<file path="config.mk">
export PLATFORM = ihp-sg13g2
export DESIGN_NAME = conv_accumulator
export DESIGN_NICKNAME = d
export VERILOG_FILES = /design/src/rtl/conv_pkg.sv /design/src/rtl/lead_one_detector.sv /design/src/rtl/conv_accumulator.sv
export SDC_FILE = /design/constraint.sdc
export NUM_CORES = 1
export LEC_CHECK = 0
export BUFFER_PORTS_ARGS = -buffer_cell sg13g2_buf_2
export CORE_UTILIZATION = 62
export CTS_BUF_LIST = sg13g2_buf_8
export CTS_CLUSTER_SIZE = 6
export DETAILED_ROUTE_END_ITERATION = 7
export PLACE_DENSITY = 0.9
export SETUP_SLACK_MARGIN = 0.4
export SLEW_MARGIN = 0
export SYNTH_ARGS = -nofsm -noshare
export SYNTH_HDL_FRONTEND = slang
export SYNTH_SLANG_ARGS = --single-unit
</file>
<file path="constraint.sdc">
create_clock -name clk -period 6.68 [get_ports clk]
set_input_delay 1.336 -clock clk [delete_from_list [all_inputs] [get_ports clk]]
set_output_delay 1.336 -clock clk [all_outputs]
set_load 0.05 [all_outputs]
</file>
<file path="src/rtl/conv_pkg.sv">
// Shared definitions for the convolution accumulator: FSM states, FP16 constants, tap count.
package conv_pkg;

    typedef enum logic [1:0] {
        StIdle,
        StAcc,
        StNorm,
        StOut
    } state_e;

    localparam int unsigned Fp16Bias = 15;
    localparam int unsigned NumTaps  = 9;

    // Wide enough that nine full-scale products cannot overflow.
    function automatic int unsigned acc_width(input int unsigned mant_size);
        return 2 * mant_size + 5;
    endfunction

    localparam int unsigned AccWidth = acc_width(10);

    localparam logic [4:0] SatExp  = 5'h1E;
    localparam logic [9:0] SatMant = 10'h3FF;

endpackage

</file>
<file path="src/rtl/lead_one_detector.sv">
// Combinational leading-one detector: position of the highest set bit plus an all-zero flag.
module lead_one_detector #(
    parameter int unsigned Width = 25,
    parameter int unsigned PosW  = $clog2(Width)
) (
    input  logic [Width-1:0] data,
    output logic [PosW-1:0]  pos,
    output logic             zero
);

    always_comb begin
        pos = '0;
        for (int i = 0; i < Width; i++) begin
            if (data[i]) pos = PosW'(i);
        end
    end

    assign zero = ~|data;

endmodule

</file>
<file path="src/rtl/conv_accumulator.sv">
// Sums nine sign-magnitude products (one tap per cycle) and normalises the total to FP16.
// Define CONV_ACC_ROUND_NEAREST_EN for round-to-nearest-even; the default build truncates.
module conv_accumulator
    import conv_pkg::*;
#(
    parameter int unsigned EXP_SIZE    = 5,
    parameter int unsigned MANT_SIZE   = 10,
    parameter int unsigned KERNEL_SIZE = 3
) (
    input  logic                        clk,
    input  logic                        rst,
    input  logic                        in_valid,
    output logic                        in_ready,
    input  logic [2*MANT_SIZE:0]        sign_mant_p1,
    input  logic [2*MANT_SIZE:0]        sign_mant_p2,
    input  logic [2*MANT_SIZE:0]        sign_mant_p3,
    input  logic [2*MANT_SIZE:0]        sign_mant_p4,
    input  logic [2*MANT_SIZE:0]        sign_mant_p5,
    input  logic [2*MANT_SIZE:0]        sign_mant_p6,
    input  logic [2*MANT_SIZE:0]        sign_mant_p7,
    input  logic [2*MANT_SIZE:0]        sign_mant_p8,
    input  logic [2*MANT_SIZE:0]        sign_mant_p9,
    input  logic [EXP_SIZE:0]           exp_p1,
    input  logic [EXP_SIZE:0]           exp_p2,
    input  logic [EXP_SIZE:0]           exp_p3,
    input  logic [EXP_SIZE:0]           exp_p4,
    input  logic [EXP_SIZE:0]           exp_p5,
    input  logic [EXP_SIZE:0]           exp_p6,
    input  logic [EXP_SIZE:0]           exp_p7,
    input  logic [EXP_SIZE:0]           exp_p8,
    input  logic [EXP_SIZE:0]           exp_p9,
    output logic                        out_valid,
    input  logic                        out_ready,
    output logic [EXP_SIZE+MANT_SIZE:0] result
);

    localparam int unsigned MagW   = 2 * MANT_SIZE;
    localparam int unsigned AccW   = acc_width(MANT_SIZE);
    localparam int unsigned PosW   = $clog2(AccW);
    localparam int unsigned BinPt  = MagW - 2;
    localparam int unsigned ExpInW = EXP_SIZE + 1;
    localparam int unsigned ExpW   = ExpInW + 4;
    localparam int unsigned Taps   = KERNEL_SIZE * KERNEL_SIZE;
    localparam int unsigned CntW   = $clog2(NumTaps + 1);
    localparam int unsigned ExpMax = (1 << EXP_SIZE) - 1;
    localparam int unsigned ResW   = 1 + EXP_SIZE + MANT_SIZE;

    state_e                   state_q, state_d;
    logic signed [AccW-1:0]   acc_q, acc_d;
    logic [CntW-1:0]          cnt_q, cnt_d;
    logic                     phase_q, phase_d;
    logic [ResW-1:0]          result_q, result_d;
    logic                     load, norm_load, res_load;

    logic [MagW:0]            in_sm  [NumTaps];
    logic [ExpInW-1:0]        in_exp [NumTaps];
    logic [MagW:0]            sm_q   [NumTaps];
    logic [ExpInW-1:0]        exp_q  [NumTaps];
    logic [ExpInW-1:0]        emax_in, emax_q;

    assign in_sm  = '{sign_mant_p1, sign_mant_p2, sign_mant_p3, sign_mant_p4, sign_mant_p5,
                      sign_mant_p6, sign_mant_p7, sign_mant_p8, sign_mant_p9};
    assign in_exp = '{exp_p1, exp_p2, exp_p3, exp_p4, exp_p5, exp_p6, exp_p7, exp_p8, exp_p9};

    always_comb begin
        emax_in = '0;
        for (int i = 0; i < NumTaps; i++) begin
            if (in_exp[i] > emax_in) emax_in = in_exp[i];
        end
    end

    // Align the current tap to emax; bits shifted out are dropped.
    logic [ExpInW-1:0]      shamt;
    logic [MagW-1:0]        tap_mag;
    logic signed [AccW-1:0] addend;

    always_comb begin
        shamt   = emax_q - exp_q[cnt_q];
        tap_mag = (shamt >= ExpInW'(AccW)) ? '0 : sm_q[cnt_q][MagW-1:0] >> shamt;
        addend  = $signed({{(AccW - MagW){1'b0}}, tap_mag});
        if (sm_q[cnt_q][MagW]) addend = -addend;
    end

    logic [AccW-1:0] acc_abs;
    logic [PosW-1:0] lead_pos;
    logic            acc_zero;

    assign acc_abs = acc_q[AccW-1] ? -acc_q : acc_q;

    lead_one_detector #(
        .Width(AccW),
        .PosW (PosW)
    ) u_lod (
        .data(acc_abs),
        .pos (lead_pos),
        .zero(acc_zero)
    );

    // Normalisation is split: first cycle aligns the leading one to the MSB, second packs.
    logic [AccW-1:0]        norm_mag_q;
    logic signed [ExpW-1:0] norm_exp_q;
    logic                   norm_sign_q, norm_zero_q;

    logic [MANT_SIZE-1:0]   mant, mant_rnd;
    logic                   guard, sticky, round_up, carry;
    logic signed [ExpW-1:0] exp_rnd;

    assign mant   = norm_mag_q[AccW-2 -: MANT_SIZE];
    assign guard  = norm_mag_q[AccW-2-MANT_SIZE];
    assign sticky = |norm_mag_q[AccW-3-MANT_SIZE:0];

`ifdef CONV_ACC_ROUND_NEAREST_EN
    assign round_up = guard & (sticky | mant[0]);
`else
    logic unused_rnd;
    assign unused_rnd = guard ^ sticky;
    assign round_up   = 1'b0;
`endif

    always_comb begin
        {carry, mant_rnd} = {1'b0, mant} + (MANT_SIZE + 1)'(round_up);
        exp_rnd           = norm_exp_q + $signed(ExpW'(carry));
        if (norm_zero_q || exp_rnd[ExpW-1] || exp_rnd == '0) begin
            result_d = '0;
        end else if (exp_rnd >= $signed(ExpW'(ExpMax))) begin
            result_d = {norm_sign_q, EXP_SIZE'(SatExp), MANT_SIZE'(SatMant)};
        end else begin
            result_d = {norm_sign_q, exp_rnd[EXP_SIZE-1:0], mant_rnd};
        end
    end

    always_comb begin
        state_d   = state_q;
        acc_d     = acc_q;
        cnt_d     = cnt_q;
        phase_d   = phase_q;
        load      = 1'b0;
        norm_load = 1'b0;
        res_load  = 1'b0;
        unique case (state_q)
            StIdle: begin
                if (in_valid) begin
                    load    = 1'b1;
                    acc_d   = '0;
                    cnt_d   = '0;
                    state_d = StAcc;
                end
            end
            StAcc: begin
                acc_d = acc_q + addend;
                cnt_d = cnt_q + 1'b1;
                if (cnt_q == CntW'(Taps - 1)) begin
                    phase_d = 1'b0;
                    state_d = StNorm;
                end
            end
            StNorm: begin
                if (!phase_q) begin
                    norm_load = 1'b1;
                    phase_d   = 1'b1;
                end else begin
                    res_load = 1'b1;
                    phase_d  = 1'b0;
                    state_d  = StOut;
                end
            end
            StOut: begin
                if (out_ready) state_d = StIdle;
            end
            default: state_d = StIdle;
        endcase
    end

    always_ff @(posedge clk) begin
        if (rst) begin
            state_q  <= StIdle;
            acc_q    <= '0;
            cnt_q    <= '0;
            phase_q  <= 1'b0;
            result_q <= '0;
        end else begin
            state_q <= state_d;
            acc_q   <= acc_d;
            cnt_q   <= cnt_d;
            phase_q <= phase_d;
            if (res_load) result_q <= result_d;
        end
    end

    always_ff @(posedge clk) begin
        if (load) begin
            sm_q   <= in_sm;
            exp_q  <= in_exp;
            emax_q <= emax_in;
        end
        if (norm_load) begin
            norm_mag_q  <= acc_abs << (PosW'(AccW - 1) - lead_pos);
            norm_exp_q  <= $signed(ExpW'(emax_q)) + $signed(ExpW'(lead_pos))
                           - $signed(ExpW'(BinPt));
            norm_sign_q <= acc_q[AccW-1];
            norm_zero_q <= acc_zero;
        end
    end

    assign in_ready  = (state_q == StIdle);
    assign out_valid = (state_q == StOut);
    assign result    = result_q;

endmodule
</file>
<file path="ihp-sg13g2_excerpts/config.mk">
# Excerpt of ihp-sg13g2/config.mk
# A value set with ?= is a default, which the design's own settings replace.
export DONT_USE_CELLS += \
sg13g2_lgcp_1 \
sg13g2_sighold \
sg13g2_slgcp_1 \
sg13g2_dfrbp_2
export IO_PLACER_V ?= Metal2
export IO_PLACER_H ?= Metal3
export MIN_ROUTING_LAYER    ?= Metal2
export MAX_ROUTING_LAYER    ?= Metal5
</file>
<file path="ihp-sg13g2_excerpts/tech.lef">
# Excerpt of ihp-sg13g2/lef/sg13g2_tech.lef
LAYER Metal1
  TYPE ROUTING ;
  DIRECTION HORIZONTAL ;
  PITCH 0.42 ;
  WIDTH 0.16 ;
END Metal1
LAYER Metal2
  TYPE ROUTING ;
  DIRECTION VERTICAL ;
  PITCH 0.48 ;
  WIDTH 0.20 ;
END Metal2
LAYER Metal3
  TYPE ROUTING ;
  DIRECTION HORIZONTAL ;
  PITCH 0.42 ;
  WIDTH 0.20 ;
END Metal3
LAYER Metal4
  TYPE ROUTING ;
  DIRECTION VERTICAL ;
  PITCH 0.48 ;
  WIDTH 0.20 ;
END Metal4
LAYER Metal5
  TYPE ROUTING ;
  DIRECTION HORIZONTAL ;
  PITCH 0.42 ;
  WIDTH 0.20 ;
END Metal5
# Excerpt of ihp-sg13g2/lef/sg13g2_stdcell.lef
SITE CoreSite
  CLASS CORE ;
  SIZE 0.48 BY 3.78 ;
END CoreSite
</file>
<file path="ihp-sg13g2_excerpts/setRC.tcl">
# Excerpt of ihp-sg13g2/setRC.tcl
# kohm/um and pF/um, for estimates until the routed wires are extracted.
set_layer_rc -layer Metal2 -resistance 2.53519E-03 -capacitance 1.69121E-04
set_layer_rc -layer Metal3 -resistance 1.54329E-03 -capacitance 1.82832E-04
set_layer_rc -layer Metal4 -resistance 6.31424E-04 -capacitance 1.66454E-04
set_layer_rc -layer Metal5 -resistance 6.84051E-04 -capacitance 8.57431E-05
set_wire_rc -signal -resistance 2.07259E-03 -capacitance 1.73072E-04
set_wire_rc -clock -resistance 2.48603E-03 -capacitance 1.44812E-04
</file>
<file path="ihp-sg13g2_excerpts/cells.lib">
/* An excerpt, not the whole library; the values are those that the flow read. It holds, for a
   selection of cell families, the type with the most instances after synthesis (run 1). It also
   covers part of the worst setup path after layout (run 1). Delay tables are given for some arcs of
   that path, cut to the rows and columns near its slews and loads. Of an arc's conditions, only
   those that set its delay on the path are kept. Further tables are examples, with their first few
   index points only. Everything else is left out. */
/* ihp-sg13g2/lib/sg13g2_stdcell_typ_1p20V_25C.lib */
library (sg13g2_stdcell_typ_1p20V_25C) {
  delay_model : table_lookup;
  capacitive_load_unit (1,pf);
  leakage_power_unit : "1pW";
  time_unit : "1ns";
  voltage_unit : "1V";
  nom_temperature : 25;
  nom_voltage : 1.2;
  operating_conditions (sg13g2_stdcell_typ_1p20V_25C) {
    process : 1;
    temperature : 25;
    voltage : 1.2;
  }
  power_lut_template (POWER_7x7ds1) {
    variable_1 : input_transition_time;
    variable_2 : total_output_net_capacitance;
  }
  lu_table_template (TIMING_DELAY_7x7ds1) {
    variable_1 : input_net_transition;
    variable_2 : total_output_net_capacitance;
  }
  power_lut_template (passive_POWER_7x1ds1) {
    variable_1 : input_transition_time;
  }
  cell (sg13g2_a21o_2) {
    area : 14.5152;
    pin (X) {
      direction : "output";
      function : "((A1*A2)+B1)";
      max_capacitance : 0.6;
      timing () {
        related_pin : "A2";
        timing_sense : positive_unate;
        timing_type : combinational;
        when : "!B1";
        cell_rise (TIMING_DELAY_7x7ds1) {
          index_1 ("0.174, 0.3294, 0.6408");
          index_2 ("0.001, 0.0468, 0.078");
          values ( \
            "0.149722, 0.229063, 0.273381", \
            "0.188454, 0.271042, 0.315094", \
            "0.245533, 0.334261, 0.378575" \
          );
        }
      }
    }
    pin (A1) {
      direction : "input";
      capacitance : 0.00289873;
    }
    pin (A2) {
      direction : "input";
      capacitance : 0.00289238;
    }
    pin (B1) {
      direction : "input";
      capacitance : 0.00274853;
    }
  }
  cell (sg13g2_buf_2) {
    area : 9.072;
    pin (X) {
      direction : "output";
      function : "A";
      max_capacitance : 0.6;
      timing () {
        related_pin : "A";
        timing_sense : positive_unate;
        timing_type : combinational;
        cell_rise (TIMING_DELAY_7x7ds1) {
          index_1 ("0.0186, 0.0966, 0.174");
          index_2 ("0.001, 0.0468, 0.078");
          values ( \
            "0.0560683, 0.126202, 0.169967", \
            "0.0935084, 0.164723, 0.20844", \
            "0.117733, 0.190429, 0.234213" \
          );
        }
      }
    }
    pin (A) {
      direction : "input";
      capacitance : 0.00261926;
    }
  }
  cell (sg13g2_dfrbpq_1) {
    area : 48.9888;
    cell_leakage_power : 510.516;
    pin (Q) {
      direction : "output";
      function : "IQ";
      max_capacitance : 0.3;
    }
    pin (CLK) {
      direction : "input";
      capacitance : 0.00276968;
      internal_power () {
        rise_power (passive_POWER_7x1ds1) {
          index_1 ("0.0186, 0.0966");
          values ( \
            "0.0110468, 0.0106605" \
          );
        }
      }
    }
    pin (D) {
      direction : "input";
      capacitance : 0.00141962;
    }
    pin (RESET_B) {
      direction : "input";
      capacitance : 0.00508666;
    }
    ff (IQ,IQN) {
      clear : "RESET_B'";
      clocked_on : "CLK";
      next_state : "D";
    }
  }
  cell (sg13g2_inv_1) {
    area : 5.4432;
    pin (Y) {
      direction : "output";
      function : "!(A)";
      max_capacitance : 0.3;
      timing () {
        related_pin : "A";
        timing_sense : negative_unate;
        timing_type : combinational;
        cell_fall (TIMING_DELAY_7x7ds1) {
          index_1 ("0.0966, 0.174");
          index_2 ("0.0234, 0.039, 0.0648");
          values ( \
            "0.11785, 0.155482, 0.21366", \
            "0.151895, 0.196172, 0.259858" \
          );
        }
      }
    }
    pin (A) {
      direction : "input";
      capacitance : 0.00286745;
    }
  }
  cell (sg13g2_mux2_1) {
    area : 18.144;
    cell_leakage_power : 246.339;
    pin (X) {
      direction : "output";
      function : "(!S*A0)+(S*A1)";
      max_capacitance : 0.3;
      internal_power () {
        related_pin : "S";
        rise_power (POWER_7x7ds1) {
          index_1 ("0.0186, 0.0966, 0.174");
          index_2 ("0.001, 0.0234, 0.039");
          values ( \
            "0.00907677, 0.00945737, 0.00948487", \
            "0.00898543, 0.00934673, 0.00940513", \
            "0.00895423, 0.00924473, 0.00930633" \
          );
        }
      }
    }
    pin (A0) {
      direction : "input";
      capacitance : 0.00278055;
    }
    pin (A1) {
      direction : "input";
      capacitance : 0.00288461;
    }
    pin (S) {
      direction : "input";
      capacitance : 0.00505031;
    }
  }
  cell (sg13g2_mux2_2) {
    area : 19.9584;
    pin (X) {
      direction : "output";
      function : "(!S*A0)+(S*A1)";
      max_capacitance : 0.6;
      timing () {
        related_pin : "S";
        timing_sense : negative_unate;
        timing_type : combinational;
        when : "(A0 * !A1)";
        cell_fall (TIMING_DELAY_7x7ds1) {
          index_1 ("0.0186, 0.0966");
          index_2 ("0.001, 0.0468");
          values ( \
            "0.15996, 0.238554", \
            "0.193317, 0.272163" \
          );
        }
      }
    }
    pin (A0) {
      direction : "input";
      capacitance : 0.00277208;
    }
    pin (A1) {
      direction : "input";
      capacitance : 0.00287527;
    }
    pin (S) {
      direction : "input";
      capacitance : 0.00504218;
    }
  }
  cell (sg13g2_nand2_1) {
    area : 7.2576;
    cell_leakage_power : 81.2456;
    pin (Y) {
      direction : "output";
      function : "!(A*B)";
      max_capacitance : 0.3;
    }
    pin (A) {
      direction : "input";
      capacitance : 0.00288593;
    }
    pin (B) {
      direction : "input";
      capacitance : 0.00297812;
    }
  }
  cell (sg13g2_nand4_1) {
    area : 10.8864;
    pin (Y) {
      direction : "output";
      function : "!(A*B*C*D)";
      max_capacitance : 0.3;
      timing () {
        related_pin : "B";
        timing_sense : negative_unate;
        timing_type : combinational;
        cell_fall (TIMING_DELAY_7x7ds1) {
          index_1 ("0.0186, 0.0966");
          index_2 ("0.001, 0.0234, 0.039");
          values ( \
            "0.0712232, 0.249198, 0.371532", \
            "0.0971045, 0.281225, 0.404159" \
          );
        }
      }
    }
    pin (A) {
      direction : "input";
      capacitance : 0.00287103;
    }
    pin (B) {
      direction : "input";
      capacitance : 0.00301034;
    }
    pin (C) {
      direction : "input";
      capacitance : 0.00302907;
    }
    pin (D) {
      direction : "input";
      capacitance : 0.00299934;
    }
  }
  cell (sg13g2_nor4_2) {
    area : 21.7728;
    pin (Y) {
      direction : "output";
      function : "!(A+B+C+D)";
      max_capacitance : 0.6;
      timing () {
        related_pin : "A";
        timing_sense : negative_unate;
        timing_type : combinational;
        cell_rise (TIMING_DELAY_7x7ds1) {
          index_1 ("0.0186, 0.0966, 0.174");
          index_2 ("0.001, 0.0468");
          values ( \
            "0.111204, 0.386114", \
            "0.13666, 0.41212", \
            "0.153314, 0.431654" \
          );
        }
      }
    }
    pin (A) {
      direction : "input";
      capacitance : 0.00575888;
    }
    pin (B) {
      direction : "input";
      capacitance : 0.00571716;
    }
    pin (C) {
      direction : "input";
      capacitance : 0.00567206;
    }
    pin (D) {
      direction : "input";
      capacitance : 0.00553397;
    }
  }
  cell (sg13g2_o21ai_1) {
    area : 9.072;
    cell_leakage_power : 126.64;
    pin (Y) {
      direction : "output";
      function : "!((A1+A2)*B1)";
      max_capacitance : 0.3;
    }
    pin (A1) {
      direction : "input";
      capacitance : 0.00337155;
    }
    pin (A2) {
      direction : "input";
      capacitance : 0.0033406;
    }
    pin (B1) {
      direction : "input";
      capacitance : 0.00320963;
    }
  }
  cell (sg13g2_or4_1) {
    area : 14.5152;
    pin (X) {
      direction : "output";
      function : "(A+B+C+D)";
      max_capacitance : 0.3;
      timing () {
        related_pin : "D";
        timing_sense : positive_unate;
        timing_type : combinational;
        cell_fall (TIMING_DELAY_7x7ds1) {
          index_1 ("0.0966, 0.174, 0.3294");
          index_2 ("0.001, 0.0234, 0.039");
          values ( \
            "0.166576, 0.253652, 0.295168", \
            "0.190548, 0.278023, 0.319844", \
            "0.228767, 0.317814, 0.359922" \
          );
        }
      }
    }
    pin (A) {
      direction : "input";
      capacitance : 0.00258785;
    }
    pin (B) {
      direction : "input";
      capacitance : 0.00249715;
    }
    pin (C) {
      direction : "input";
      capacitance : 0.00246439;
    }
    pin (D) {
      direction : "input";
      capacitance : 0.00238229;
    }
  }
}
</file>
### After elaboration in Yosys (flattened, before gate mapping)

Cells that the tools add are included.

| operators by class | value |
|---|---|
| reductions and logical operators | 11 |
| add/sub/neg operators | 8 |
| magnitude comparators | 12 |
| eq/ne operators | 8 |
| shift-type cells | 2 |
| mux-type cells | 61 |
| bitwise gates (word level) | 1 |

Operators by type and width:

| kind | count |
|---|---|
| binary-select mux 21 bit (select 4 bit) | 1 |
| two-way mux 25 bit | 3 |
| two-way mux 6 bit | 11 |
| one-hot mux 25 bit (2 select lines) | 1 |
| greater-than comparator 6 bit | 8 |
| two-way mux 5 bit | 9 |
| two-way mux 21 bit | 2 |
| two-way mux 4 bit | 9 |
| adder 25 bit | 1 |
| negation 20 -> 25 bit | 1 |
| negation 25 bit | 1 |
| OR reduction 25 bit | 1 |
| << shifter 25 x 5 -> 24 bit | 1 |
| binary-select mux 6 bit (select 4 bit) | 1 |
| two-way mux 20 bit | 1 |
| right shift 20 x 6 -> 20 bit | 1 |
| two-way mux 16 bit | 1 |
| two-way mux 15 bit | 1 |
| two-way mux 2 bit | 6 |
| two-way mux 3 bit | 4 |
| greater-or-equal comparator 10 x 6 -> 1 bit, second input constant | 1 |
| logical NOT 10 bit | 1 |
| two-way mux 1 bit | 8 |
| one-hot mux 2 bit (4 select lines) | 1 |
| other kinds (22) | 28 |

| word-level totals | value |
|---|---|
| output and inout port bits | 18 |
| word-level logic and storage cells | 131 |
| bits in registers | 333 |
| input bits | 247 |

### Logic depth before layout (Yosys ltp)

Gate-level depths: netlist (run 1).

| depth | value |
|---|---|
| depth after elaboration | 28 |
| gate-level depth with buffers | 44 |
| gate-level depth less buffers | 28 |

### Cells and area by module

A second synthesis (run 1) with hierarchy kept.

| unflattened totals | value |
|---|---|
| cells, all modules | 2,624 |
| area total of the unflattened synthesis | 42,069.4 um2 |

Modules (own cells, without submodules):

| module | sequential area each (um2) | cells each | area each (um2) | times used |
|---|---|---|---|---|
| conv_accumulator | 15,529.4 | 2,568 | 41,526.9 | 1 |
| lead_one_detector | 0.0 | 56 | 542.5 | 1 |

### Worst setup path before layout (run 1)

OpenSTA, ideal clock, no wires.

| timing path | value |
|---|---|
| path kind | input port to flip-flop |
| from | in exp_p1[3] |
| to | reg emax_q[1] |
| arrival | 5.846 ns |
| required time | 6.558 ns |
| setup slack | 0.711 ns |
| cell stages on the path | 42 |
| cell sequence | buf_8 -> nor2b_2 -> a221oi_1 -> buf_4 -> a21o_1 -> nand3_1 -> buf_8 -> or4_1 -> o21ai_1 -> buf_2 -> a221oi_1 -> a221oi_1 -> buf_4 -> xnor2_1 -> a221oi_1 -> o21ai_1 -> buf_4 -> buf_16 -> (+6 left out) -> nand2b_1 -> and3_1 -> buf_4 -> o21ai_1 -> buf_2 -> and4_2 -> buf_8 -> nor4_2 -> or2_1 -> mux2_2 -> a221oi_1 -> a221oi_1 -> buf_8 -> mux2_1 -> o21ai_1 -> buf_4 -> mux2_1 -> mux2_1 |

| between the ends | value |
|---|---|
| word-level cells in the longest chain between the ends | 18 |

RTL lines:

| element | RTL line | RTL |
|---|---|---|
| start, declared | conv_accumulator.sv:23 | `input logic [EXP_SIZE:0] exp_p1,` |
| greater-than comparator 6 x 1 -> 1 bit | conv_accumulator.sv:68 | `if (in_exp[i] > emax_in) emax_in = in_exp[i];` |
| two-way mux 6 bit * | conv_accumulator.sv:68 |  |
| greater-than comparator 6 bit | conv_accumulator.sv:68 |  |
| two-way mux 6 bit * | conv_accumulator.sv:68 |  |
| greater-than comparator 6 bit | conv_accumulator.sv:68 |  |
| two-way mux 6 bit * | conv_accumulator.sv:68 |  |
| greater-than comparator 6 bit | conv_accumulator.sv:68 |  |
| two-way mux 6 bit * | conv_accumulator.sv:68 |  |
| (+2 left out) | -- |  |
| greater-than comparator 6 bit | conv_accumulator.sv:68 |  |
| two-way mux 6 bit * | conv_accumulator.sv:68 |  |
| greater-than comparator 6 bit | conv_accumulator.sv:68 |  |
| two-way mux 6 bit * | conv_accumulator.sv:68 |  |
| greater-than comparator 6 bit | conv_accumulator.sv:68 |  |
| two-way mux 6 bit * | conv_accumulator.sv:68 |  |
| greater-than comparator 6 bit | conv_accumulator.sv:68 |  |
| two-way mux 6 bit * | conv_accumulator.sv:68 |  |
| end signal, assigned | conv_accumulator.sv:194 | `emax_q <= emax_in;` |
| end, declared | conv_accumulator.sv:59 | `logic [ExpInW-1:0] emax_in, emax_q;` |

Every way passes the cells marked *; elsewhere a longest branch is shown, timed or not.
A chain may end at the register's enable or synchronous reset.

### Final worst setup path (run 1)

| timing path | value |
|---|---|
| from | in exp_p1[5] |
| to | reg emax_q[0] |

Same word-level chain as after synthesis.

### Cells and area after synthesis (run 1), for the excerpt's cell types

Cells by type:

| cell | count | area of all instances (um2) |
|---|---|---|
| mux2_1 | 324 | 5,878.7 |
| dfrbpq_1 | 317 | 15,529.4 |
| o21ai_1 | 266 | 2,413.2 |
| nand2_1 | 222 | 1,611.2 |
| inv_1 | 114 | 620.5 |
| buf_2 | 83 | 753.0 |
| nand4_1 | 27 | 293.9 |
| or4_1 | 14 | 203.2 |
| nor4_2 | 4 | 87.1 |
| mux2_2 | 3 | 59.9 |
| a21o_2 | 2 | 29.0 |
| types not in the excerpt (33) | 1,261 | 14,242.3 |
| all cells | 2,637 | 41,721.4 |

### Slew, load and delay along the final worst setup path (run 1)

Loads are pin plus wire capacitance. Wire resistance can move a delay away from a plain table lookup.

| start of the path | value |
|---|---|
| path kind | input port to flip-flop |
| input arrival | 1.3360 ns |

Arc by arc:

| cell | pins | edges | wire delay to the input (ns) | slew at the input (ns) | fanout | output load (pF) | arc delay (ns) |
|---|---|---|---|---|---|---|---|
| buf_2 | A->X | rise->rise | 0.0000 | 0.0001 | 6 | 0.0266 | 0.0861 |
| buf_1 | A->X | rise->rise | 0.0004 | 0.0631 | 7 | 0.0315 | 0.1569 |
| inv_1 | A->Y | rise->fall | 0.0003 | 0.1340 | 4 | 0.0267 | 0.1424 |
| o21ai_1 | A2->Y | fall->rise | 0.0005 | 0.1056 | 3 | 0.0153 | 0.1962 |
| a21o_2 | A2->X | rise->rise | 0.0002 | 0.1858 | 3 | 0.0158 | 0.1784 |
| o21ai_1 | A2->Y | rise->fall | 0.0002 | 0.0507 | 4 | 0.0225 | 0.1441 |
| or4_1 | D->X | fall->fall | 0.0002 | 0.1456 | 1 | 0.0047 | 0.1962 |
| o21ai_1 | A1->Y | fall->rise | 0.0000 | 0.0474 | 4 | 0.0214 | 0.2212 |
| buf_1 | A->X | rise->rise | 0.0001 | 0.2395 | 1 | 0.0068 | 0.1336 |
| o21ai_1 | A2->Y | rise->fall | 0.0001 | 0.0438 | 1 | 0.0117 | 0.0938 |
| mux2_1 | S->X | fall->fall | 0.0002 | 0.0937 | 1 | 0.0046 | 0.1483 |
| nor4_1 | D->Y | fall->rise | 0.0000 | 0.0394 | 1 | 0.0052 | 0.1284 |
| (+9 left out) | -- | -- | -- | -- | -- | -- | -- |
| nand4_1 | B->Y | rise->fall | 0.0002 | 0.0531 | 4 | 0.0161 | 0.2044 |
| and4_2 | B->X | fall->fall | 0.0001 | 0.2066 | 7 | 0.0341 | 0.2101 |
| nor4_2 | A->Y | fall->rise | 0.0006 | 0.0722 | 4 | 0.0174 | 0.2271 |
| or2_1 | A->X | rise->rise | 0.0001 | 0.2045 | 2 | 0.0099 | 0.1511 |
| mux2_2 | S->X | rise->fall | 0.0001 | 0.0532 | 2 | 0.0100 | 0.1902 |
| a221oi_1 | B1->Y | fall->rise | 0.0001 | 0.0463 | 1 | 0.0043 | 0.1349 |
| a221oi_1 | B1->Y | rise->fall | 0.0000 | 0.1278 | 2 | 0.0101 | 0.1311 |
| mux2_1 | S->X | fall->fall | 0.0001 | 0.1067 | 1 | 0.0070 | 0.1594 |
| o21ai_1 | A1->Y | fall->rise | 0.0001 | 0.0456 | 1 | 0.0040 | 0.0977 |
| buf_2 | A->X | rise->rise | 0.0000 | 0.0761 | 4 | 0.0264 | 0.1227 |
| mux2_1 | S->X | rise->fall | 0.0004 | 0.0643 | 1 | 0.0056 | 0.1718 |
| mux2_1 | A1->X | fall->fall | 0.0001 | 0.0420 | 1 | 0.0040 | 0.1167 |

| at the end point | value |
|---|---|
| arrival | 6.5609 ns |
| required time | 6.8647 ns |
| setup slack | 0.3039 ns |

==> results.sh, run 1 <==
export IMPL_path_max_fanout=7
export IMPL_r2r_start="cnt_q[2]"
export IMPL_multiInputGateArea_sq_um=22500
export IMPL_setup_slack_ns=0.304
export IMPL_drtIter0Drc=2244
export IMPL_fill_cells=2848
export IMPL_post_route_util_pct=70.2
export IMPL_hp_class="flop to flop"
export IMPL_start_kind="input pin"
export IMPL_route_detailed_drc=0
export IMPL_gp_congestion=0.582
export IMPL_relSlewSlack_pct=70.8
export IMPL_grt_max_degree=9
export IMPL_p_int_w=0.00629
export IMPL_arrival_ns=6.56
export IMPL_tightest_slew_ns=0.731
export IMPL_synthesis_area_sq_um=41700
export IMPL_clock_skew_ns=0.0164
export IMPL_seqCellArea_sq_um=15500
export IMPL_critical_path_class="input pin to flop"
export IMPL_power_leakage_nw=1570
export IMPL_holdBufCountCts=0
export IMPL_netlist_instances=2637
export IMPL_metal4_length_microns=9800
export IMPL_tritoncts="built"
export IMPL_slew_violations=0
export IMPL_end_kind="flop"
export IMPL_ys_ff_latch=317
export IMPL_drv_fanout=0
export IMPL_clkLatencyLatePin_ns=0.31
export IMPL_syn_area_per_cell_sq_um=15.8
export IMPL_routed_wl_microns=97800
export IMPL_synthDominantCellAreaShare_pct=37.2
export IMPL_synth_area_leader_cell="dfrbpq_1"
export IMPL_place_inst=3075
export IMPL_core_area_sq_um=66500
export IMPL_critPathMaxStageDelay_ns=0.29
export IMPL_grt_pass1_wl_microns=144000
export IMPL_metal2_length_microns=51800
export IMPL_metal3WireLength_microns=36200
export IMPL_dp_hpwl_microns=75900
export IMPL_ys_warnings_count=1
export IMPL_reg2reg_to="acc_q[24]"
export IMPL_ys_flop_type="dfrbpq_1"
export IMPL_die_area_sq_um=86700
export IMPL_clockBufferDepth=3
export IMPL_period_share_pct=95.5
export IMPL_synth_seq_area_share_pct=37.2
export IMPL_reg2reg_slack_ns=0.81
export IMPL_nets=3447
export IMPL_vias_per_cell=6.86
export IMPL_drt_first_pass_iters=5
export IMPL_rows=68
export IMPL_wire_per_inst_microns=30.5
export IMPL_period_needed_ns=6.38
export IMPL_maxCapViolations=0
export IMPL_cts_buffers=62
export IMPL_setup_tns_ns=0
export IMPL_setup_viol=0
export IMPL_powerDensity_nw_per_um2=228
export IMPL_status="finished clean"
export IMPL_grt_usage_pct=13.9
export IMPL_syn2layout_area_growth_pct=11.9
export IMPL_ant_nets=0
export IMPL_ios=265
export IMPL_grt_pass1_vias=20500
export IMPL_synth_cell_types=44
export IMPL_die_w_microns=294
export IMPL_cts_clk_slew_worst_paths_ns=0.03
export IMPL_rsz0062_at_grt="true"
export IMPL_p_sw_share_pct=40.8
export IMPL_die_h_microns=294
export IMPL_cp_startpoint="exp_p1[5]"
export IMPL_reg2reg_depth=32
export IMPL_pwr_share_comb_pct=59.0
export IMPL_ys_top_cells_by_area="dfrbpq_1 37%, mux2_1 14%, o21ai_1 5.8%"
export IMPL_top_layer="Metal5"
export IMPL_diodes=0
export IMPL_clock_sink_count=317
export IMPL_critical_path_required_ns=6.86
export IMPL_pwr_share_clk_pct=11.7
export IMPL_num_vias=22000
export IMPL_start_util_pct=62.7
export IMPL_dp_worst_setup_slack_ns=-0.451
export IMPL_final_cells=3202
export IMPL_ir_worst_vdd_v=0.00532
export IMPL_p_seq_share_pct=29.3
export IMPL_slowest_stage="a221oi_1"
export IMPL_fmax_mhz=157
export IMPL_drive_above_1_share_pct=12.2
export IMPL_portBuffers=264
export IMPL_n_tap_cell=0
export IMPL_p_switching_w=0.00434
export IMPL_critPathCapture="emax_q[0]"
export IMPL_hold_viol_final=0
export IMPL_antenna_found_initial=0
export IMPL_cp_common_cell="o21ai_1"
export IMPL_cts_htree_levels=3
export IMPL_cts_root_buf="buf_8"
export IMPL_overflow=0
## worst min path at each step
stage / startpoint / to / slack, ns / cells past startpoint
after CTS: exp_q[27] / exp_q[27] / 0.29 / 2
after detailed placement: exp_q[18] / exp_q[18] / 0.28 / 2
after global placement: exp_q[25] / exp_q[25] / 0.27 / 2
after global routing: exp_q[6] / exp_q[6] / 0.30 / 2
after floorplan: norm_exp_q[5] / norm_exp_q[5] / 0.26 / 2
final: exp_q[27] / exp_q[27] / 0.29 / 2
## layout by cell type (no fill, tap or decap), types with 14 or more instances in the layout
master / count
and2_1: 40
or4_1: 14
a221oi_1: 42
a21oi_1: 152
nor3_1: 63
mux2_1: 324
xnor2_1: 65
nand2_1: 222
nor2_1: 194
nand4_1: 27
buf_2: 283
o21ai_1: 266
mux4_1: 55
dfrbpq_1: 317
or2_1: 33
buf_1: 210
inv_1: 114
and3_1: 22
nor4_1: 23
nor2b_1: 21
tiehi: 317
a21o_1: 52
nand2b_1: 50
buf_8: 65
xor2_1: 18
a22oi_1: 68
nand3_1: 80
## routing by layer
metal	GRT usage (%)	vias up
Metal5	0	-
Metal4	1.86	10
Metal3	18.8	1397
Metal2	37.2	10200
Metal1	-	10300
## kinds of logic (layout without fill, tap and decap cells)
logic type                Yosys count  after routing  share of synthesized area, %
buffers and inverters             428            677                          8.88
muxes                             382            382                          19.3
xor gates and xnor gates           83             83                          2.89
other                               1            317                        0.0174
DFF                               317            317                          37.2
and+or+nand+nor                   838            838                          17.6
AOI/OAI and AO/OA                 588            588                          14.2
## power by group through the flow
stage	sequential, W	combinational (W)	clock [W]
CTS	0.00311	0.00611	0.00123
detailed placement	0.00312	0.00608	0
finish	0.00311	0.00628	0.00124
global route	0.00313	0.00683	0.00131
floorplan	0.00301	0.00529	0
global placement	0.00310	0.00579	0
## critical path, delay by kind of cell
kind / cells / cell delay [ns]
mux: 6 / 1.00
compound gates: 12 / 1.90
simple gates: 9 / 1.52
buf+inv: 6 / 0.80
## flip-flops by register name, indices dropped and copies added (netlist names)
signal	flops
state_q	2
norm_sign_q	1
result	16
norm_exp_q	8
norm_zero_q	1
acc_q	25
exp_q	54
emax_q	6
norm_mag_q	10
sm_q	189
phase_q	1
cnt_q	4
## cells in the mapped netlist, types with 3 or more instances
master and number:
nand4_1 27, nand3b_1 9, and2_1 41, and3_1 23, buf_2 83, inv_1 114
nand2_1 222, a21o_1 52, or3_1 8, or2_1 33, buf_4 40, or4_1 14
nor4_1 25, buf_8 15, a22oi_1 68, o21ai_1 266, a21oi_1 153, nor4_2 4
nor2_1 194, nor2_2 3, a221oi_1 42, mux4_1 55, mux2_2 3, buf_16 3
nor3_2 6, and4_1 5, xnor2_1 65, nor3_1 63, nand2b_1 51, nand3_1 80
mux2_1 324, nor2b_1 22, a21oi_2 5, xor2_1 18, buf_1 171, dfrbpq_1 317
## repair_timing
| item | 4_1_cts | 5_1_grt |
|---|---|---|
| endpoints found under the setup margin | 4 | 11 |
| gates cloned | 0 | 0 |
| pin swaps | 7 | 38 |
| resized for setup | 0 | 23 |
| setup buffers | 12 | 49 |
## final cells by class
type,instances,share of cell area [%]
timing repair buffer,495,8.89
clock inverter,1,0.0117
inverter,116,1.38
sequential,317,33.3
multi-input combinational,1891,48.2
clock buffer,65,3.28
tie,317,4.93
## stage by stage
stage               cell area (sq um)  total power [W]  hold slack [ns]
floorplan                       44000          0.00830            0.261
global placement                44600          0.00889            0.273
detailed placement              44600          0.00920            0.280
CTS                             46200           0.0104            0.289
global route                    46700           0.0113            0.303
finish                          46700           0.0106            0.291
Power figures use the tool's default switching activity.
==> run 2: changes to the inputs <==
CORE_UTILIZATION = 56   (was 62)
PLACE_DENSITY = 0.86   (was 0.9)
clock period = 5.4 ns   (was 6.68 ns; I/O delays follow)
==> run 2 against run 1 <==
Net effect: the flow now finishes with violations (setup timing); die area up 9.4%; sequential power up 24%; design area is 6.0% higher; sequential cell count did not move; final cell count is 8.4% higher; register-to-register slack lost 0.46 ns; core utilization is 2.6 points lower; critical path type unchanged; critical endpoint is now emax_q[2].
==> results.sh, run 2 (synthesis gave the netlist of run 1 again) <==
export IMPL_syn2layout_area_growth_pct=18.6
export IMPL_drtIter0Drc=1991
export IMPL_critPathMaxStageDelay_ns=0.26
export IMPL_slew_violations=0
export IMPL_ir_worst_vdd_v=0.0198
export IMPL_grt_max_degree=9
export IMPL_relSlewSlack_pct=73.4
export IMPL_nets=3716
export IMPL_cts_buffers=62
export IMPL_gp_congestion=0.574
export IMPL_die_area_sq_um=94800
export IMPL_r2r_start="cnt_q[2]"
export IMPL_hold_path_end="exp_q[46]"
export IMPL_num_vias=23000
export IMPL_place_area_sq_um=46100
export IMPL_start_kind="input pin"
export IMPL_top_layer="Metal5"
export IMPL_largest_reg_flops=189
export IMPL_clock_sink_count=317
export IMPL_holdBufCountCts=0
export IMPL_drive_above_1_share_pct=15.2
export IMPL_rows=71
export IMPL_portBuffers=264
export IMPL_holdCritStartpoint="exp_q[46]"
export IMPL_critical_path_class="input pin to flop"
export IMPL_drv_fanout=0
export IMPL_grt_usage_pct=13.1
export IMPL_status="finished with violations"
export IMPL_setup_viol=4
export IMPL_n_tap_cell=0
export IMPL_setup_slack_ns=-0.455
export IMPL_cts_clk_slew_worst_paths_ns=0.03
export IMPL_clkLatencyLatePin_ns=0.32
export IMPL_critical_path_top_delay_family="compound AO/OA/AOI/OAI gates"
export IMPL_antenna_found_initial=0
export IMPL_tightest_slew_ns=0.667
export IMPL_most_common_layout_cells="411 x buf_1, 324 x buf_2, 319 x mux2_1"
export IMPL_power_leakage_nw=1840
export IMPL_failed_checks="setup timing"
export IMPL_p_total_w=0.0141
export IMPL_post_route_util_pct=67.6
export IMPL_reg_top3="sm_q x189, exp_q x54, acc_q x25"
export IMPL_clockBufferDepth=3
export IMPL_reg2reg_slack_ns=0.35
export IMPL_path_max_fanout=8
export IMPL_overflow=0
export IMPL_metal2_length_microns=52800
export IMPL_layout_commonest_cell="buf_1"
export IMPL_diodes=0
export IMPL_end_kind="flop"
export IMPL_hold_viol_final=0
export IMPL_cts_root_buf="buf_8"
export IMPL_rsz0062_at_grt="true"
export IMPL_die_h_microns=308
export IMPL_route_detailed_drc=0
export IMPL_powerDensity_nw_per_um2=284
export IMPL_period_share_pct=108
export IMPL_core_area_sq_um=73200
export IMPL_slowest_stage="a221oi_1"
export IMPL_period_needed_ns=5.86
export IMPL_tritoncts="built"
export IMPL_drt_first_pass_iters=5
export IMPL_stdcell_area_sq_um=49500
export IMPL_hold_path_depth=2
export IMPL_reg2reg_depth=36
export IMPL_fmax_mhz=171
export IMPL_cp_depth=46
export IMPL_hp_class="flop to flop"
export IMPL_dp_worst_setup_slack_ns=-0.732
export IMPL_maxCapViolations=0
export IMPL_critPathBufInv=21
export IMPL_dp_hpwl_microns=76800
export IMPL_arrival_ns=6.05
export IMPL_critical_path_required_ns=5.59
export IMPL_grt_pass1_vias=21200
export IMPL_wire_per_inst_microns=29.0
export IMPL_ant_nets=0
export IMPL_top_register="sm_q"
export IMPL_clock_skew_ns=0.0208
export IMPL_start_util_pct=57.0
export IMPL_ios=265
export IMPL_metal3WireLength_microns=37400
export IMPL_metal4_length_microns=10500
export IMPL_routed_wl_microns=101000
export IMPL_vias_per_cell=6.63
export IMPL_cp_common_cell="buf_1"
export IMPL_reg2reg_to="acc_q[21]"
export IMPL_grt_pass1_wl_microns=149000
export IMPL_fill_cells=3256
export IMPL_die_w_microns=308
export IMPL_cts_htree_levels=3
-- run 2: repair_timing --
action                     4_1_cts  5_1_grt
pin swaps                       52       84
resized for setup               41       98
setup endpoints to repair       12       31
setup buffers                   60       89
-- run 2: layout make-up --
cell class	instances	area, sq um	share of cell area, %
Multi-Input combinational cell	1891	22900	46.3
Clock buffer	65	1530	3.10
Sequential cell	317	15500	31.4
Clock inverter	1	5.44	0.0110
Tie cell	317	2300	4.65
Inverter	116	644	1.30
Timing Repair Buffer	764	6580	13.3
-- run 2: layer usage --
layer,track usage (%),vias to the layer above
Metal3,17.4,1531
Metal5,0,-
Metal1,-,10900
Metal4,1.10,12
Metal2,35.6,10600
-- run 2: how the worst max path moves through the flow --
| stage | from | to | slack [ns] |
|---|---|---|---|
| finish | exp_p1[0] | emax_q[2] | -0.46 |
| global placement | exp_p1[0] | emax_q[2] | -0.39 |
| global route | exp_p1[0] | emax_q[2] | -0.75 |
| floorplan | exp_p1[3] | emax_q[1] | -0.29 |
| detailed placement | exp_p1[0] | emax_q[2] | -0.73 |
| CTS | exp_p1[0] | emax_q[2] | -0.12 |
-- run 2: power breakdown --
group	switching (W)	total, W	internal, W
clock	0.000645	0.00153	0.000883
sequential	0.000223	0.00386	0.00363
combinational	0.00489	0.00869	0.00380
total	0.00576	0.0141	0.00831
-- run 2: worst register-to-register path: cells and delay by family, from the launching register on --
family          cells  stage delay [ns]
xor+xnor            1             0.10
mux                 4             0.79
simple gates       11             1.23
compound gates     12             1.67
flops               1             0.23
buf+inv             8             0.89
-- run 2: per-stage QoR --
| step | hold WS (ns) | std cells | TNS [ns] |
|---|---|---|---|
| after global placement | 0.272 | 3256 | -1.51 |
| final | 0.286 | 3471 | -1.68 |
| after CTS | 0.285 | 3382 | -0.422 |
| after detailed placement | 0.277 | 3256 | -2.95 |
| after global routing | 0.300 | 3471 | -2.99 |
| after floorplan | 0.261 | 2953 | -1.14 |
==> run 3: changes to the inputs <==
PLACE_DENSITY = 0.81   (was 0.86)
==> run 3 against run 2 <==
Net effect: the flow still finishes with violations (setup timing); setup slack improved by 0.24 ns; clock skew fell by 0.0041 ns; global-route usage decreased by 0.53 points; critical path type unchanged; register-to-register slack lost 0.10 ns.
==> results.sh, run 3 (synthesis gave the netlist of run 1 again) <==
export IMPL_start_kind="input pin"
export IMPL_diodes=0
export IMPL_maxCapViolations=0
export IMPL_ios=265
export IMPL_vias_per_cell=6.42
export IMPL_ant_nets=0
export IMPL_critPathMaxStageDelay_ns=0.28
export IMPL_wire_per_inst_microns=27.5
export IMPL_setup_viol=4
export IMPL_seqCellArea_sq_um=15500
export IMPL_drtIter0Drc=1825
export IMPL_reg_top3="sm_q x189, exp_q x54, acc_q x25"
export IMPL_route_detailed_drc=0
export IMPL_path_max_fanout=8
export IMPL_setup_tns_ns=-0.822
export IMPL_gp_congestion=0.583
export IMPL_cts_buffers=62
export IMPL_status="finished with violations"
export IMPL_holdCritStartpoint="exp_q[13]"
export IMPL_nets=3689
export IMPL_portBuffers=264
export IMPL_fmax_mhz=178
export IMPL_fill_cells=3473
export IMPL_critPathCapture="emax_q[2]"
export IMPL_slowest_stage="and4_2"
export IMPL_reg2reg_depth=47
export IMPL_period_share_pct=104
export IMPL_period_needed_ns=5.61
export IMPL_die_h_microns=308
export IMPL_largest_reg_flops=189
export IMPL_start_util_pct=57.0
export IMPL_rows=71
export IMPL_reg2reg_to="acc_q[4]"
export IMPL_drv_fanout=0
export IMPL_setup_slack_ns=-0.212
export IMPL_slew_violations=0
export IMPL_clock_skew_ns=0.0168
export IMPL_clkLatencyLatePin_ns=0.32
export IMPL_place_area_sq_um=46000
export IMPL_top_register="sm_q"
export IMPL_holdBufCountCts=0
export IMPL_cts_root_buf="buf_8"
export IMPL_critical_path_required_ns=5.60
export IMPL_clockBufferDepth=3
export IMPL_end_kind="flop"
export IMPL_num_vias=22100
export IMPL_arrival_ns=5.81
export IMPL_die_area_sq_um=94800
export IMPL_grt_pass1_vias=21200
export IMPL_multiInputGateArea_sq_um=22700
export IMPL_reg2reg_slack_ns=0.25
export IMPL_layout_commonest_cell="buf_1"
export IMPL_drive_above_1_share_pct=13.6
export IMPL_routed_wl_microns=94600
export IMPL_relSlewSlack_pct=74.4
export IMPL_grt_max_degree=9
export IMPL_core_area_sq_um=73200
export IMPL_grt_usage_pct=12.5
export IMPL_hold_viol_final=0
export IMPL_hp_class="flop to flop"
export IMPL_tritoncts="built"
export IMPL_critical_path_class="input pin to flop"
export IMPL_antenna_found_initial=0
export IMPL_drt_first_pass_iters=5
export IMPL_cp_common_cell="a221oi_1"
export IMPL_die_w_microns=308
export IMPL_cts_htree_levels=3
export IMPL_most_common_layout_cells="411 x buf_1, 321 x mux2_1, 317 x tiehi"
export IMPL_clock_sink_count=317
export IMPL_syn2layout_area_growth_pct=17.2
export IMPL_tightest_slew_ns=0.642
export IMPL_dp_hpwl_microns=75900
export IMPL_rsz0062_at_grt="true"
export IMPL_failed_checks="setup timing"
export IMPL_overflow=0
export IMPL_r2r_start="cnt_q[0]"
export IMPL_cp_startpoint="exp_p1[0]"
export IMPL_cts_clk_slew_worst_paths_ns=0.03
export IMPL_stdcell_area_sq_um=48900
export IMPL_n_tap_cell=0
export IMPL_grt_pass1_wl_microns=144000
==> run 3: worst min path at each step <==
| stage | to | slack, ns | cells after the start |
|---|---|---|---|
| after floorplan | norm_exp_q[5] | 0.26 | 2 |
| after detailed placement | exp_q[53] | 0.28 | 2 |
| after global placement | exp_q[15] | 0.27 | 2 |
| final | exp_q[13] | 0.28 | 2 |
| after global routing | exp_q[12] | 0.30 | 2 |
| after CTS | exp_q[53] | 0.28 | 2 |
==> run 3: layout make-up <==
class / count / area share, %
Multi-Input combinational cell: 1891 / 46.4
Sequential cell: 317 / 31.8
Timing Repair Buffer: 737 / 12.6
Tie cell: 317 / 4.71
Clock buffer: 65 / 3.14
Inverter: 116 / 1.32
Clock inverter: 1 / 0.0111
==> run 3: layer usage <==
| metal | share of wire [%] | routed length [microns] | vias to the layer above | GRT usage, % |
|---|---|---|---|---|
| Metal3 | 39 | 37200 | 1195 | 18.0 |
| Metal2 | 53 | 50100 | 10100 | 33.0 |
| Metal5 | 0.041 | 39 | - | 0 |
| Metal4 | 7.7 | 7270 | 4 | 0.738 |
| Metal1 | - | - | 10800 | - |
==> run 3: critical path, delay by kind of cell <==
kind	cells	cell delay (ns)
AO/OA/AOI/OAI	14	1.80
XOR/XNOR	1	0.06
buffers and inverters	8	0.84
multiplexers	4	0.65
AND/OR/NAND/NOR	9	1.39
==> run 3: stage by stage <==
stage          setup slack (ns)  hold WS (ns)  std cells  utilization (%)
3_5_place_dp             -0.635         0.277       3260             62.9
4_1_cts                -0.00847         0.285       3376             65.7
3_3_place_gp             -0.366         0.272       3260             62.9
5_1_grt                  -0.541         0.304       3444             66.8
2_1_floorplan            -0.293         0.261       2953                -
6_report                 -0.212         0.285       3444             66.8
==> run 3: timing repair <==
action,in CTS,in global routing
endpoints found under the setup margin,12,27
resized for setup,31,58
pin swaps,47,59
setup buffers,50,68
Power of run 3 is not shown: default switching activity piles up to over one toggle a cycle in this logic, so the estimate is an artifact.
